<file path="config.mk">
export PLATFORM = asap7
export DESIGN_NAME = reg_file_scoreboard_flat
export DESIGN_NICKNAME = d
export VERILOG_FILES = /design/src/rtl/reg_file_scoreboard_pkg.sv /design/src/rtl/reg_file_scoreboard_if.sv /design/src/rtl/reg_file_scoreboard_reg_row.sv /design/src/rtl/reg_file_scoreboard.sv /design/src/flat_wrapper.sv
export SDC_FILE = /design/constraint.sdc
export NUM_CORES = 1
export LEC_CHECK = 0
export BUFFER_PORTS_ARGS = -buffer_cell BUFx2_ASAP7_75t_R
export CAP_MARGIN = 5
export CORE_MARGIN = 1.2
export CORE_UTILIZATION = 55
export CORNER = WC
export CTS_CLUSTER_SIZE = 16
export DETAILED_ROUTE_END_ITERATION = 10
export GPL_ROUTABILITY_DRIVEN = 0
export PLACE_DENSITY = 0.74
export SKIP_CTS_REPAIR_TIMING = 1
export SLEW_MARGIN = 10
export SYNTH_ARGS = -nofsm -noshare
export SYNTH_HDL_FRONTEND = slang
export SYNTH_SLANG_ARGS = --single-unit
</file>
<file path="constraint.sdc">
# times in ps, capacitances in fF
create_clock -name clk -period 640 [get_ports clk]
set_input_delay 32 -clock clk [delete_from_list [all_inputs] [get_ports clk]]
set_output_delay 32 -clock clk [all_outputs]
set_load 10 [all_outputs]
</file>
<file path="src/rtl/reg_file_scoreboard_pkg.sv">
// rtl/reg_file_scoreboard_pkg.sv - shared constants and register-ID decode helper
// Purpose: geometry of the register file plus a 4-to-16 wordline decode.
// Ports: none (package).
package reg_file_scoreboard_pkg;

  localparam int NUM_REGS = 16;
  localparam int REG_ID_W = 4;
  localparam int DATA_W   = 16;
  localparam int CNT_W    = 2;
  localparam logic [CNT_W-1:0]    CNT_MAX  = {CNT_W{1'b1}};
  localparam logic [REG_ID_W-1:0] ZERO_REG = 4'd0;

  // Wordline decode of a register ID. Row 0 is hardwired zero, so its
  // wordline is dropped here: an ID of zero selects nothing.
  function automatic logic [NUM_REGS-1:1] decode_nonzero(input logic [REG_ID_W-1:0] id,
                                                        input logic                en);
    logic [NUM_REGS-1:1] sel;
    sel = '0;
    for (int i = 1; i < NUM_REGS; i++) begin
      sel[i] = en && (id == REG_ID_W'(i));
    end
    return sel;
  endfunction

endpackage

</file>
<file path="src/rtl/reg_file_scoreboard_if.sv">
// rtl/reg_file_scoreboard_if.sv - decode/writeback bus of the register file scoreboard
// Purpose: bundles read, writeback and issue signals.
// Ports (slave view): SrcReg1/2, WriteReg, DstReg, DstData, IssueValid, IssueDst in;
//                     SrcData1/2, IssueReady, Hazard, ScbErr out.
interface reg_file_scoreboard_if #(parameter int DATA_W = 16);
  import reg_file_scoreboard_pkg::REG_ID_W;

  logic [REG_ID_W-1:0] SrcReg1;
  logic [REG_ID_W-1:0] SrcReg2;
  logic [DATA_W-1:0]   SrcData1;
  logic [DATA_W-1:0]   SrcData2;
  logic                WriteReg;
  logic [REG_ID_W-1:0] DstReg;
  logic [DATA_W-1:0]   DstData;
  logic                IssueValid;
  logic [REG_ID_W-1:0] IssueDst;
  logic                IssueReady;
  logic                Hazard;
  logic                ScbErr;

  modport master (
    output SrcReg1, SrcReg2, WriteReg, DstReg, DstData, IssueValid, IssueDst,
    input  SrcData1, SrcData2, IssueReady, Hazard, ScbErr
  );

  modport slave (
    input  SrcReg1, SrcReg2, WriteReg, DstReg, DstData, IssueValid, IssueDst,
    output SrcData1, SrcData2, IssueReady, Hazard, ScbErr
  );
endinterface

</file>
<file path="src/rtl/reg_file_scoreboard_reg_row.sv">
// rtl/reg_file_scoreboard_reg_row.sv - one register plus its pending-write counter
// Purpose: storage row of the register file.
// Ports: clk, rst; i_wr_en/i_wr_data write the register; i_inc/i_dec move the
//        pending counter; o_data/o_pend expose the stored value and count.
module reg_file_scoreboard_reg_row #(
  parameter int DATA_W = 16,
  parameter int CNT_W  = 2
) (
  input  logic              clk,
  input  logic              rst,
  input  logic              i_wr_en,
  input  logic [DATA_W-1:0] i_wr_data,
  input  logic              i_inc,
  input  logic              i_dec,
  output logic [DATA_W-1:0] o_data,
  output logic [CNT_W-1:0]  o_pend
);

  logic [DATA_W-1:0] r_data;
  logic [CNT_W-1:0]  r_pend;

  always_ff @(posedge clk) begin
    if (rst) begin
      r_data <= '0;
      r_pend <= '0;
    end else begin
      if (i_wr_en) begin
        r_data <= i_wr_data;
      end
      // Saturation guards keep the counter from wrapping even if a caller
      // drives inc at max or dec at zero.
      if (i_inc && !i_dec && (r_pend != {CNT_W{1'b1}})) begin
        r_pend <= r_pend + CNT_W'(1);
      end else if (i_dec && !i_inc && (r_pend != '0)) begin
        r_pend <= r_pend - CNT_W'(1);
      end
    end
  end

  assign o_data = r_data;
  assign o_pend = r_pend;

endmodule

</file>
<file path="src/rtl/reg_file_scoreboard.sv">
// rtl/reg_file_scoreboard.sv - 16x16 register file with pending-write scoreboard
// Purpose: two combinational read ports with write-through bypass, one write
//          port, per-register outstanding-write counters, hazard and error flags.
// Ports: clk, rst (sync, active high); bus (slave modport) carries read, writeback
//        and issue signals.
module reg_file_scoreboard #(
  parameter int DATA_W = 16,
  parameter int CNT_W  = 2
) (
  input  logic                 clk,
  input  logic                 rst,
  reg_file_scoreboard_if.slave bus
);
  import reg_file_scoreboard_pkg::*;

  localparam logic [CNT_W-1:0] L_CNT_MAX = {CNT_W{1'b1}};

  logic [NUM_REGS-1:1] w_wr_sel;
  logic [NUM_REGS-1:1] w_rd1_sel;
  logic [NUM_REGS-1:1] w_rd2_sel;
  logic [NUM_REGS-1:1] w_iss_sel;
  logic [NUM_REGS-1:1] w_inc;
  logic [NUM_REGS-1:1] w_dec;
  logic [NUM_REGS-1:1] w_pend_nz;
  logic [DATA_W-1:0]   w_data [1:NUM_REGS-1];
  logic [CNT_W-1:0]    w_pend [1:NUM_REGS-1];
  logic [DATA_W-1:0]   w_rd1_mux;
  logic [DATA_W-1:0]   w_rd2_mux;
  logic [CNT_W-1:0]    w_pend_src1;
  logic [CNT_W-1:0]    w_pend_src2;
  logic [CNT_W-1:0]    w_pend_dst;
  logic [CNT_W-1:0]    w_pend_iss;
  logic                w_byp1;
  logic                w_byp2;
  logic                w_haz1;
  logic                w_haz2;
  logic                w_issue_ready;
  logic                r_scb_err;

  // Row 0 has no storage: its wordlines are never decoded, so reads of R0
  // fall out of the one-hot mux as zero and writes/issues to R0 touch nothing.
  assign w_wr_sel  = decode_nonzero(bus.DstReg, bus.WriteReg);
  assign w_rd1_sel = decode_nonzero(bus.SrcReg1, 1'b1);
  assign w_rd2_sel = decode_nonzero(bus.SrcReg2, 1'b1);
  assign w_iss_sel = decode_nonzero(bus.IssueDst, bus.IssueValid);

  always_comb begin
    w_rd1_mux   = '0;
    w_rd2_mux   = '0;
    w_pend_src1 = '0;
    w_pend_src2 = '0;
    w_pend_dst  = '0;
    w_pend_iss  = '0;
    w_pend_nz   = '0;
    for (int r = 1; r < NUM_REGS; r++) begin
      w_rd1_mux   = w_rd1_mux   | (w_data[r] & {DATA_W{w_rd1_sel[r]}});
      w_rd2_mux   = w_rd2_mux   | (w_data[r] & {DATA_W{w_rd2_sel[r]}});
      w_pend_src1 = w_pend_src1 | (w_pend[r] & {CNT_W{w_rd1_sel[r]}});
      w_pend_src2 = w_pend_src2 | (w_pend[r] & {CNT_W{w_rd2_sel[r]}});
      w_pend_dst  = w_pend_dst  | (w_pend[r] & {CNT_W{w_wr_sel[r]}});
      w_pend_iss  = w_pend_iss  | (w_pend[r] & {CNT_W{w_iss_sel[r]}});
      w_pend_nz[r] = |w_pend[r];
    end
  end

  // A saturated destination can still accept an issue when a writeback to the
  // same register retires one slot in the same cycle (net count unchanged).
  assign w_issue_ready = !((|w_iss_sel) && (w_pend_iss == L_CNT_MAX) &&
                           !(bus.WriteReg && (bus.DstReg == bus.IssueDst)));

  assign w_inc = w_iss_sel & {(NUM_REGS-1){w_issue_ready}};
  assign w_dec = w_wr_sel & w_pend_nz;

  for (genvar r = 1; r < NUM_REGS; r++) begin : g_row
    reg_file_scoreboard_reg_row #(
      .DATA_W (DATA_W),
      .CNT_W  (CNT_W)
    ) u_row (
      .clk       (clk),
      .rst       (rst),
      .i_wr_en   (w_wr_sel[r]),
      .i_wr_data (bus.DstData),
      .i_inc     (w_inc[r]),
      .i_dec     (w_dec[r]),
      .o_data    (w_data[r]),
      .o_pend    (w_pend[r])
    );
  end

  // Bypass only for nonzero sources; R0 must stay zero even if written.
  assign w_byp1 = (|w_rd1_sel) && bus.WriteReg && (bus.DstReg == bus.SrcReg1);
  assign w_byp2 = (|w_rd2_sel) && bus.WriteReg && (bus.DstReg == bus.SrcReg2);

  assign bus.SrcData1 = w_byp1 ? bus.DstData : w_rd1_mux;
  assign bus.SrcData2 = w_byp2 ? bus.DstData : w_rd2_mux;

  // Outstanding count minus a retiring write: hazard unless the only pending
  // write is the one being bypassed right now.
  assign w_haz1 = (w_pend_src1 != '0) && !(w_byp1 && (w_pend_src1 == CNT_W'(1)));
  assign w_haz2 = (w_pend_src2 != '0) && !(w_byp2 && (w_pend_src2 == CNT_W'(1)));

  assign bus.Hazard     = w_haz1 || w_haz2;
  assign bus.IssueReady = w_issue_ready;

  always_ff @(posedge clk) begin
    if (rst) begin
      r_scb_err <= 1'b0;
    end else if ((|w_wr_sel) && (w_pend_dst == '0)) begin
      r_scb_err <= 1'b1;
    end
  end

  assign bus.ScbErr = r_scb_err;

endmodule
</file>
<file path="src/flat_wrapper.sv">
// flat-port wrapper written by rule: the top's interface ports become plain ports
module reg_file_scoreboard_flat import reg_file_scoreboard_pkg::*;
#(
  parameter int DATA_W = 16,
  parameter int CNT_W  = 2
)
  (clk, rst, bus_SrcReg1, bus_SrcReg2, bus_WriteReg, bus_DstReg, bus_DstData, bus_IssueValid, bus_IssueDst, bus_SrcData1, bus_SrcData2, bus_IssueReady, bus_Hazard, bus_ScbErr);
  reg_file_scoreboard_if #(.DATA_W(DATA_W)) bus_i ();
  input  logic clk;
  input  logic rst;
  input wire logic [$bits(bus_i.SrcReg1)-1:0] bus_SrcReg1;
  input wire logic [$bits(bus_i.SrcReg2)-1:0] bus_SrcReg2;
  input wire logic [$bits(bus_i.WriteReg)-1:0] bus_WriteReg;
  input wire logic [$bits(bus_i.DstReg)-1:0] bus_DstReg;
  input wire logic [$bits(bus_i.DstData)-1:0] bus_DstData;
  input wire logic [$bits(bus_i.IssueValid)-1:0] bus_IssueValid;
  input wire logic [$bits(bus_i.IssueDst)-1:0] bus_IssueDst;
  output wire logic [$bits(bus_i.SrcData1)-1:0] bus_SrcData1;
  output wire logic [$bits(bus_i.SrcData2)-1:0] bus_SrcData2;
  output wire logic [$bits(bus_i.IssueReady)-1:0] bus_IssueReady;
  output wire logic [$bits(bus_i.Hazard)-1:0] bus_Hazard;
  output wire logic [$bits(bus_i.ScbErr)-1:0] bus_ScbErr;
  assign bus_i.SrcReg1 = bus_SrcReg1;
  assign bus_i.SrcReg2 = bus_SrcReg2;
  assign bus_i.WriteReg = bus_WriteReg;
  assign bus_i.DstReg = bus_DstReg;
  assign bus_i.DstData = bus_DstData;
  assign bus_i.IssueValid = bus_IssueValid;
  assign bus_i.IssueDst = bus_IssueDst;
  assign bus_SrcData1 = bus_i.SrcData1;
  assign bus_SrcData2 = bus_i.SrcData2;
  assign bus_IssueReady = bus_i.IssueReady;
  assign bus_Hazard = bus_i.Hazard;
  assign bus_ScbErr = bus_i.ScbErr;
  reg_file_scoreboard #(.DATA_W(DATA_W), .CNT_W(CNT_W)) u_core (.clk(clk), .rst(rst), .bus(bus_i));
endmodule
</file>
== Word-level counts from Yosys, hierarchy flattened ==
Index checks and enable logic that the tools add are counted.
Operators by class
  reduce and logical (&&, ||, !) cells: 189
  eq/ne operators: 81
  bitwise operators: 176
  muxes and demuxes: 32
  $add $sub $neg: 30
Operators by type and width (count)
  AND 16 bit: 30
  OR 16 bit: 28
  equality test 4 bit (second input constant): 32
  AND 2 bit: 60
  OR 2 bit: 56
  logical AND 1 bit: 102
  equality test 4 x 3 -> 1 bit (second input constant): 16
  nonzero test 2 bit: 32
  two-way mux 2 bit: 30
  OR reduction 15 bit: 4
  logical NOT 1 bit: 34
  equality test 4 x 2 -> 1 bit (second input constant): 8
  two-way mux 16 bit: 2
  adder 2 x 1 -> 2 bit (second input constant): 15
  AND 15 bit: 2
  != test 2 bit (second input constant): 15
  OR reduction 2 bit: 15
  subtractor 2 x 1 -> 2 bit (second input constant): 15
  equality test 4 x 1 -> 1 bit (second input constant): 4
  equality test 4 bit: 3
  equality test 2 x 1 -> 1 bit (second input constant): 2
  equality test 2 bit (second input constant): 1
  logical NOT 2 bit: 1
  logical OR 1 bit: 1
Storage, ports and cells
  word-level logic and storage cells: 539
  input port bits: 36
  register bits after elaboration: 271

== Longest topological paths before layout ==
Gate-level depths: netlist of the first run.
  word-level depth: 27
  depth in mapped cells: 10
  gate-level depth less buffers: 7

== Modules after synthesis ==
A second synthesis of the first run with hierarchy kept.
Unflattened totals
  cell total of the unflattened synthesis: 2138
  area, all modules: 251.184 um2
Modules (own cells, without submodules)
  reg_file_scoreboard_reg_row: times used 15, area each 11.985 um2, cells an instance 100
  reg_file_scoreboard: times used 1, area each 71.413 um2, cells an instance 638

== Worst setup path after synthesis of the first run ==
Ideal clock, no wire load.
  kind: input port to flip-flop
  start: in bus_IssueDst[1]
  end: reg u_core.g_row[8].u_row.r_pend[0]
  path slack: 168.3 ps
  path buffers: 2
  required time: 611.9 ps
  cell stages on the path: 9
  arrival time: 443.6 ps
  path through: BUFx5 > NAND2x1 > OR4x2 > OA222x2 > OA211x2 > AOI21x1 > BUFx5 > AO21x1 > AO21x2
Between the ends
  longest elaborated chain between the ends: 26
  elaborated cells on any way between the ends: 75
  classes of those cells: eq/ne: 17; mux: 1; bitwise: 30; reduce/logical: 27
RTL lines
  start, declared: line flat_wrapper.sv:17  | input wire logic [$bits(bus_i.IssueDst)-1:0] bus_IssueDst;
  equality test 4 x 1 -> 1 bit or equality test 4 x 2 -> 1 bit (tied branches): line reg_file_scoreboard_pkg.sv:20  | sel[i] = en && (id == REG_ID_W'(i));
  logical AND 1 bit: line reg_file_scoreboard_pkg.sv:20
  AND 2 bit: line reg_file_scoreboard.sv:61  | w_pend_iss = w_pend_iss | (w_pend[r] & {CNT_W{w_iss_sel[r]}});
  OR 2 bit (14 in series): line reg_file_scoreboard.sv:61
  equality test 2 bit: line reg_file_scoreboard.sv:68  | assign w_issue_ready = !((|w_iss_sel) && (w_pend_iss == L_CNT_MAX) &&
  logical AND 1 bit (2 in series): line reg_file_scoreboard.sv:68
  logical NOT 1 bit: line reg_file_scoreboard.sv:68
  AND 15 bit (*): line reg_file_scoreboard.sv:71  | assign w_inc = w_iss_sel & {(NUM_REGS-1){w_issue_ready}};
  logical NOT 1 bit: line reg_file_scoreboard_reg_row.sv:34  | end else if (i_dec && !i_inc && (r_pend != '0)) begin
  logical AND 1 bit (2 in series): line reg_file_scoreboard_reg_row.sv:34
  nonzero test 2 bit (no line)
  end signal, assigned: line reg_file_scoreboard_reg_row.sv:33  | r_pend <= r_pend + CNT_W'(1);
  end signal, assigned: line reg_file_scoreboard_reg_row.sv:35  | r_pend <= r_pend - CNT_W'(1);
  end, declared: line reg_file_scoreboard_reg_row.sv:20  | logic [CNT_W-1:0] r_pend;
Every way passes the cells marked *; elsewhere a longest branch is shown, timed or not.
A chain may end at the register's enable or synchronous reset.

== Worst setup path after layout of the first run ==
  start: reg u_core.g_row[7].u_row.r_pend[1]
  end: out bus_IssueReady
Between the ends
  longest elaborated chain between the ends: 14
RTL lines
  start, declared: line reg_file_scoreboard_reg_row.sv:20
  start signal, assigned: line reg_file_scoreboard_reg_row.sv:33
  start signal, assigned: line reg_file_scoreboard_reg_row.sv:35
  AND 2 bit: line reg_file_scoreboard.sv:61
  OR 2 bit (9 in series): line reg_file_scoreboard.sv:61
  equality test 2 bit: line reg_file_scoreboard.sv:68
  logical AND 1 bit (2 in series): line reg_file_scoreboard.sv:68
  logical NOT 1 bit: line reg_file_scoreboard.sv:68
  end, declared: line flat_wrapper.sv:20  | output wire logic [$bits(bus_i.IssueReady)-1:0] bus_IssueReady;
No other way between the ends.

==> impl_results.md, run 1 <==
* Outcome: complete, no violations
* Critical Path RT at 608 ps
* Die area at 555 um^2
* Setup TNS at 0 ps
* Max Clock Freq at 1620 MHz
* Nets@finish at 1,764
* Ys async rst share at 0%
* Maximum vdd drop at 0.00150 V
* Iteration-0 DRC Markers at 640
* DP Cell Count at 1,801
* FF-to-FF End: u_core.g_row[13].u_row.o_pend[1]
* Dpl ws at 84.7 ps
* Clk sink count at 271
* Row Count at 77
* # diodes at 0
* Setup violators final at 0
* Post-Route Utilization at 55.3%
* Max Slew Vio Count at 0
* Post-layout min period at 619 ps
* Design area at 243 um^2
* Die width at 23.6 um
* Largest net degree at the start of global routing at 95
* Detailed placer's ending HPWL at 4.14 mm
* Syn_area_per_cell at 0.127 um^2
* Syn Std Cell Area at 246 um^2
* WHS Path Cells at 4
* P&R area growth vs syn at -1.50%
* Share of cells above drive strength 1 at 48.4%
* Clk_skew at 12.0 ps
* CTS tree: done
* Vias at 19,354
* Drt first pass iters at 4
* All-layer global routing usage at 14.5%
* RSZ-0062 raised after global routing: false
* Power Density at 3640 nW/um^2
* Syn_nets at 1,975
* Max Cap Viol at 0
* Hold slack at 9.03 ps
* Clock Tree Root: BUFx4
* Crit Path Max Fanout at 21
* Drt via density at 10.1
* CP endpoint kind: output pin
* Total grt overflow at 0
* Clock buffer count from CTS at 35
* Worst Tran Pin Value at 274 ps
* Static leakage at 3360 nW
* DRC viols at 0
* Period utilisation layout at 96.7%
* Worst R2R Path Depth at 8
* Cell Count, Final, Fillers Out at 1,907
* Worst setup margin at 20.8 ps
* CP arrival at 587 ps
* Worst Hold Class: input pin to register
* Seq/Total Area, Yosys at 32.1%
* WS Path Type: register to output pin
* Clk buf depth at 3
* Wire length per cell at 3.71 um
* Min-delay src: rst
* Unique cell type count in the Yosys netlist at 36
* Fin. Hold Viols at 0
* Io pins at 71
* Worst reg-to-reg setup slack at 147 ps
* Ys Warns at 1
* R2R Path Start: u_core.g_row[7].u_row.o_pend[1]
* Port bufs at 70
* Clock-pin slew on the worst setup and hold paths at 23 ps
* Vias in the first global route at 16,023
* Seq cells post-synth at 271
* WHS Endpoint: u_core.bus.ScbErr
* Final wirelength at 7.07 mm
* Antenna violation net count after detailed routing at 0
* Commonest non-fill, non-tap cell in the layout: DFFHQNx1
* Core area at 439 um^2
* Relative slew slack at 14.2%
* Initial core utilization at 56.1%
* Syn Inst Count at 1,939
* Placed cell areas at 230 um^2
* First-pass GRT wire length at 10.0 mm
* Die Height at 23.6 um
* Critical Path Source Type: register
* Commonest non-fill, non-tap cells in the layout: DFFHQNx1, NAND2x1, OA211x2
* Worst skew pair latency at 148 ps
* Post-synth top flop: DFFHQNx1
* Htree depth at 2
* Tot Pwr at 883 uW
-- critical path, stage by stage (launching register included) --
cell      delay, ps
DFFHQNx1        115
OR4x1            39
AND4x1           44
AND5x1           66
AOI21x1          21
BUFx5            54
NAND2x1          33
BUFx2            64
-- synthesized netlist by cell type, types with 8 or more instances --
cell      count  share of area, %
AND2x2        8              0.28
AND3x1       15              0.53
AND4x1       45               1.9
AND5x1       37               1.8
AO21x1       66               2.3
AO21x2       12              0.50
AOI211x1     17               1.2
AOI21x1      17              0.81
BUFx2       412                12
DFFHQNx1    271                32
INVx1        71               1.3
NAND2x1     266               9.4
NOR2x1       14              0.50
OA211x2     250                12
OA21x2       47               1.9
OA222x2      35               2.5
OA22x2      221                13
OR2x2        11              0.39
OR3x1        54               1.9
OR4x1        26               1.1
-- state kept, by name, indices dropped and copies added, names as in the netlist --
| name | flops |
|---|---|
| u_core.g_row.u_row.o_data | 240 |
| u_core.g_row.u_row.o_pend | 30 |
| u_core.bus.ScbErr | 1 |
-- cells by family (layout without fill, tap and decap cells) --
group           count (synthesis)  in the layout  synth area share, %
flops                         271            271                 32.1
buf+inv                       498            312                 14.2
xor+xnor                       10             10                0.651
compound gates                670            670                 34.5
simple gates                  490            490                 18.5
-- power by group --
group	switching (mW)	total (mW)	leakage, nW	internal [mW]
clock	0.152	0.362	172	0.210
combinational	0.0633	0.103	2500	0.0376
sequential	0.00885	0.417	691	0.408
-- routing by layer --
layer / vias to the layer above / GRT usage, % / routed length [um]
M7: - / 0 / 0
M6: 0 / 0 / 10
M5: 12 / 3.83 / 252
M4: 244 / 5.21 / 1280
M3: 2173 / 27.7 / 3280
M2: 10380 / 34.1 / 2250
M1: 6545 / - / -
-- how the worst max path moves through the flow --
stage                                startpoint                               to  depth (start not counted)
2_1_floorplan                   bus_IssueDst[1]  u_core.g_row[8].u_row.o_pend[0]                          9
3_3_place_gp                      bus_DstReg[0]                 bus_SrcData1[12]                          9
6_report        u_core.g_row[7].u_row.o_pend[1]                   bus_IssueReady                          7
5_1_grt         u_core.g_row[7].u_row.o_pend[1]                   bus_IssueReady                          7
4_1_cts        u_core.g_row[10].u_row.o_pend[0]                   bus_IssueReady                          6
3_5_place_dp                      bus_DstReg[0]                  bus_SrcData1[4]                          9
-- layout make-up --
cell class | instances | area (um^2)
tap | 154 | 4.49
inverter | 72 | 3.22
multi-input combinational | 1170 | 132
clock inverter | 2 | 0.204
clock buffer | 60 | 9.19
timing repair buffer | 178 | 14.2
fill | 2133 | 196
sequential | 271 | 79.0
Power figures use the tool's default switching activity.
==> run 2, diff against run 1 <==
- HOLD_SLACK_MARGIN: unset -> 12.0
==> run 2 against run 1 <==
Compared with the run above:
- setup slack gained 5.9 ps
- utilization grew 0.066 points
- largest power group unchanged
- cell area grew 0.12%
- sequential share of layout area is essentially flat
- clock skew grew 1.0 ps
- non-clock buffer count grew 4
- largest cell class unchanged
- critical endpoint unchanged
==> impl_results.md, run 2 (same netlist as run 1, synthesis figures left out) <==
* Total grt overflow at 0 (unchanged)
* Relative slew slack at 15.5% (+1.2 points)
* Clk buf depth at 3 (unchanged)
* Largest net degree at the start of global routing at 95 (unchanged)
* Worst Tran Pin Value at 270 ps (-3.97 ps)
* Setup violators final at 0 (unchanged)
* Die area at 555 um^2 (unchanged)
* First-pass GRT wire length at 10.0 mm (unchanged)
* Outcome: complete, no violations
* Nets@finish at 1,768 (+0.23%)
* Io pins at 71 (unchanged)
* Clock-pin slew on the worst setup and hold paths at 23 ps (about the same)
* Crit Path Max Fanout at 21 (unchanged)
* Max reg flops at 240 (unchanged)
* Power Density at 3640 nW/um^2 (about the same)
* DRC viols at 0 (unchanged)
* CTS tree: done
* CP arrival at 581 ps (-6 ps)
* Cell Count, Final, Fillers Out at 1,911 (+0.21%)
* # diodes at 0 (unchanged)
* Footprint of the multi-input gates at 132 um^2 (unchanged)
* Period utilisation layout at 95.8% (-0.92 points)
* Clk sink count at 271 (unchanged)
* Post-Route Utilization at 55.3% (+0.066 points)
* Fin. Hold Viols at 0 (unchanged)
* Die Height at 23.6 um (unchanged)
* Tot Pwr at 883 uW (about the same)
* Max Clock Freq at 1630 MHz (+0.96%)
* Row Count at 77 (unchanged)
* Initial core utilization at 56.1% (unchanged)
* FILL cells at 2,140 (+0.33%)
* Port bufs at 70 (unchanged)
* Clk_skew at 13.0 ps (+1.01 ps)
* Drt via density at 10.1 (-0.11%)
* Iteration-0 DRC Markers at 711 (+11%)
* Final wirelength at 7.07 mm (about the same)
* Worst skew pair latency at 147 ps (about the same)
* Post-layout min period at 613 ps (-5.89 ps)
* CP max stage delay at 114 ps (about the same)
* Commonest non-fill, non-tap cell in the layout: DFFHQNx1
* RSZ-0062 raised after global routing: false
* Wire length per cell at 3.70 um (-0.12%)
* CP endpoint kind: output pin
* P&R area growth vs syn at -1.39%
* Clock Tree Root: BUFx4
* Critical Path RT at 608 ps (about the same)
* WS Path Type: register to output pin
* Die width at 23.6 um (unchanged)
* Vias in the first global route at 16,023 (unchanged)
* Max Slew Vio Count at 0 (unchanged)
* DP Cell Count at 1,801 (unchanged)
* Htree depth at 2 (unchanged)
* Max Cap Viol at 0 (unchanged)
* All-layer global routing usage at 14.5% (unchanged)
* Critical Path Source Type: register
* Hold slack at 22.2 ps (+13.2 ps)
* Crit-path cells: OR4x1 > AND4x1 > AND5x1 > AOI21x1 > BUFx5 > NAND2x1 > BUFx2
* Antenna violation net count after detailed routing at 0 (unchanged)
* Static leakage at 3360 nW (+0.15%)
* Vias at 19,373 (+0.098%)
* Detailed placer's ending HPWL at 4.14 mm (unchanged)
* Worst path slowest cell: DFFHQNx1
* Maximum vdd drop at 0.00151 V (+0.35%)
* Core area at 439 um^2 (unchanged)
* Worst Hold Class: input pin to register
* FF/Latch Area at 79.0 um^2 (unchanged)
* Commonest non-fill, non-tap cells in the layout: DFFHQNx1, NAND2x1, OA211x2
* Share of cells above drive strength 1 at 48.5% (+0.12 points)
* Clock buffer count from CTS at 35 (unchanged)
* Drt first pass iters at 4 (unchanged)
==> run 2: cell count changes in the layout (fill, tap and decap cells not counted), sizes merged <==
cell	change
BUF	+4
==> run 2: final timing paths <==
kind | from | endpoint | slack, ps | cells after the start
max | u_core.g_row[7].u_row.o_pend[1] | bus_IssueReady | 27 | 7
min | bus_DstData[7] | u_core.g_row[14].u_row.o_data[7] | 22 | 4
max reg2reg | u_core.g_row[7].u_row.o_pend[1] | u_core.g_row[2].u_row.o_pend[1] | 152 | 8
min reg2reg | u_core.bus.ScbErr | u_core.bus.ScbErr | 103 | 2
==> run 2: where the power goes <==
part           internal, mW  switching, mW  leakage (nW)  total [mW]
registers             0.408        0.00886           691       0.417
logic                0.0378         0.0633          2500       0.104
clock network         0.210          0.152           172       0.362
==> run 2: stage by stage <==
step	TNS (ps)	instance area, um^2	setup WS (ps)
5_1_grt	0	243	1.23
3_3_place_gp	0	230	87.0
6_report	0	243	26.7
2_1_floorplan	0	246	168
4_1_cts	-9.71	239	-9.71
3_5_place_dp	0	230	84.7
==> run 2: per-layer routing <==
layer	part of all wire [%]	vias to the layer above	track usage, %	wire length [um]
M7	0	-	0	0
M6	0.14	0	0	10
M5	3.6	13	3.83	254
M4	18	239	5.21	1260
M3	46	2185	27.7	3270
M2	32	10383	34.1	2280
M1	-	6553	-	-
==> run 2: critical path, delay by kind of cell, from the launching register on <==
| family | cells | cell delay (ps) |
|---|---|---|
| AO/OA/AOI/OAI | 1 | 21 |
| buffers and inverters | 2 | 118 |
| flip-flops | 1 | 114 |
| AND/OR/NAND/NOR | 4 | 179 |
==> run 2: area by class of cell <==
| type | count | share of cell area (%) |
|---|---|---|
| Timing Repair Buffer | 182 | 5.97 |
| Sequential cell | 271 | 32.5 |
| Multi-Input combinational cell | 1170 | 54.5 |
| Inverter | 72 | 1.33 |
| Clock buffer | 60 | 3.78 |
| Clock inverter | 2 | 0.0840 |
| Tap cell | 154 | 1.85 |
==> run 3, diff against run 2 <==
- GPL_TIMING_DRIVEN: unset -> 0
==> run 3 against run 2 <==
Compared with the run above:
- clock power shrank 1%
- global-route usage rose by 2.5 points
- clock-buffer cell count unchanged
- flip-flop and latch count stayed put
==> impl_results.md, run 3 (same netlist as run 1, synthesis figures left out) <==
* Crit-path cells: BUFx2 > BUFx2 > INVx1 > OR4x1 > BUFx2 > OA22x2 > AND4x1 > AND5x1 > INVx1 > OA21x2 > BUFx2
* Worst Tran Pin Value at 169 ps (-102 ps)
* FILL cells at 2,364 (+10%)
* CTS tree: done
* Source of the critical timing path: bus_SrcReg1[1]
* Worst R2R Path Depth at 9 (+1)
* Combinational Power Share at 13.4% (+1.7 points)
* Max reg flops at 240 (unchanged)
* Worst path slowest cell: OR4x1
* Drt first pass iters at 4 (unchanged)
* Sw Ratio at 25.7% (+0.26 points)
* Total grt overflow at 0 (unchanged)
* Power Density at 3330 nW/um^2 (-8.4%)
* Detailed placer's ending HPWL at 6.20 mm (+50%)
* DP Cell Count at 2,161 (+20%)
* Io pins at 71 (unchanged)
* Fin. Hold Viols at 0 (unchanged)
* Worst setup margin at 16.3 ps (-10.4 ps)
* Worst reg-to-reg setup slack at 136 ps (-16 ps)
* CP arrival at 592 ps (+10 ps)
* Final wirelength at 8.30 mm (+17%)
* Drt via density at 9.32 (-8.0%)
* End of the critical path: bus_SrcData1[2]
* Max Clock Freq at 1600 MHz (-1.7%)
* Pint at 662 uW (+1.1%)
* All-layer global routing usage at 17.0% (+2.5 points)
* Period utilisation layout at 97.4% (+1.6 points)
* Nets@finish at 2,135 (+21%)
* Post-layout min period at 624 ps (+10.4 ps)
* CP endpoint kind: output pin
* Clock power frac at 39.8% (-1.2 points)
* Clock Tree Root: BUFx4
* Antenna violation net count after detailed routing at 0 (unchanged)
* Tot Pwr at 896 uW (+1.5%)
* Vias at 21,242 (+9.6%)
* Seq pwr share at 46.8% (-0.5 points)
* WS Path Type: input pin to output pin
* Die width at 23.6 um (unchanged)
* First-pass GRT wire length at 11.4 mm (+14%)
* Outcome: complete, no violations
* Hold slack at 18.8 ps (-3.44 ps)
* Iteration-0 DRC Markers at 821 (+15%)
* FF-to-FF End: u_core.g_row[13].u_row.o_pend[1]
* # diodes at 0 (unchanged)
* P&R area growth vs syn at 9.29%
* CP max stage delay at 96 ps (-18 ps)
* DRC viols at 0 (unchanged)
* Commonest non-fill, non-tap cells in the layout: BUFx2, DFFHQNx1, NAND2x1
* R2R Path Start: u_core.g_row[7].u_row.o_pend[1]
* Largest net degree at the start of global routing at 12 (-87%)
* Core area at 439 um^2 (unchanged)
* Cell Count, Final, Fillers Out at 2,278 (+19%)
* Most used cell, CP: BUFx2
* Critical Path RT at 608 ps (about the same)
* Htree depth at 2 (unchanged)
* Share of cells above drive strength 1 at 57.3% (+8.9 points)
* Clk buf depth at 3 (unchanged)
* Max Slew Vio Count at 0 (unchanged)
* Sw Pwr at 230 uW (+2.5%)
* Maximum vdd drop at 0.00182 V (+21%)
* Worst skew pair latency at 150 ps (+2 ps)
* Relative slew slack at 47.3% (+32 points)
* Commonest non-fill, non-tap cell in the layout: BUFx2
* Die Height at 23.6 um (unchanged)
* Crit Path Max Fanout at 10 (-52%)
* Row Count at 77 (unchanged)
* Clk sink count at 271 (unchanged)
* Dpl ws at 40.6 ps (-44.1 ps)
* RSZ-0062 raised after global routing: false
* Critical Path Source Type: input pin
* Setup TNS at 0 ps (unchanged)
* Clock buffer count from CTS at 36 (+2.9%)
* Static leakage at 4000 nW (+19%)
* Vias in the first global route at 18,235 (+14%)
* Die area at 555 um^2 (unchanged)
* Max Cap Viol at 0 (unchanged)
* Initial core utilization at 56.1% (unchanged)
* Clk_skew at 11.0 ps (-1.97 ps)
* Worst Hold Class: input pin to register
* Wire length per cell at 3.64 um (-1.6%)
* Clock-pin slew on the worst setup and hold paths at 23 ps (about the same)
* Port bufs at 68 (-2.9%)
* Setup violators final at 0 (unchanged)
run 3: per-stage QoR:
step	area, um^2	utilization [%]
after floorplan	246	-
after global placement	256	58.3
after detailed placement	256	58.3
after CTS	265	60.4
after global routing	269	61.3
final	269	61.3
run 3: power groups by stage:
stage / registers (mW) / clock network, mW / logic (mW)
floorplan: 0.428 / 0 / 0.0880
global placement: 0.432 / 0 / 0.112
detailed placement: 0.432 / 0 / 0.113
CTS: 0.419 / 0.356 / 0.113
global route: 0.419 / 0.371 / 0.123
finish: 0.419 / 0.357 / 0.120
run 3: critical path, delay by kind of cell:
family	cells	cell delay, ps
buffers and inverters	6	271
and+or+nand+nor	3	203
AOI/OAI and AO/OA	2	78
run 3: how the worst min path moves through the flow:
stage / from / end / slack, ps / depth (start not counted)
6_report: bus_IssueDst[0] / u_core.g_row[6].u_row.o_pend[1] / 19 / 6
5_1_grt: bus_IssueDst[0] / u_core.g_row[6].u_row.o_pend[1] / 13 / 6
4_1_cts: rst / u_core.g_row[1].u_row.o_pend[0] / -42 / 4
3_5_place_dp: u_core.bus.ScbErr / u_core.bus.ScbErr / 103 / 2
3_3_place_gp: u_core.bus.ScbErr / u_core.bus.ScbErr / 102 / 2
2_1_floorplan: rst / u_core.g_row[1].u_row.o_pend[0] / 78 / 3
run 3: final cells by class:
| cell class | instances | area (um^2) | share of cell area, % |
|---|---|---|---|
| multi-input cells | 1170 | 132 | 49.1 |
| clock buffers | 60 | 8.95 | 3.33 |
| well taps | 154 | 4.49 | 1.67 |
| clock inverters | 3 | 0.525 | 0.195 |
| flip-flops and latches | 271 | 79.0 | 29.4 |
| plain buffers | 426 | 31.9 | 11.8 |
| repair buffers | 122 | 8.91 | 3.31 |
| inverters | 72 | 3.18 | 1.18 |
run 3: routing by layer:
layer / global-route usage, % / vias up / wire (um)
M1: - / 7287 / -
M2: 34.1 / 11126 / 2350
M3: 34.7 / 2218 / 3980
M4: 4.84 / 556 / 1180
M5: 8.84 / 47 / 717
M6: 0.408 / 8 / 52
M7: 0.422 / - / 15
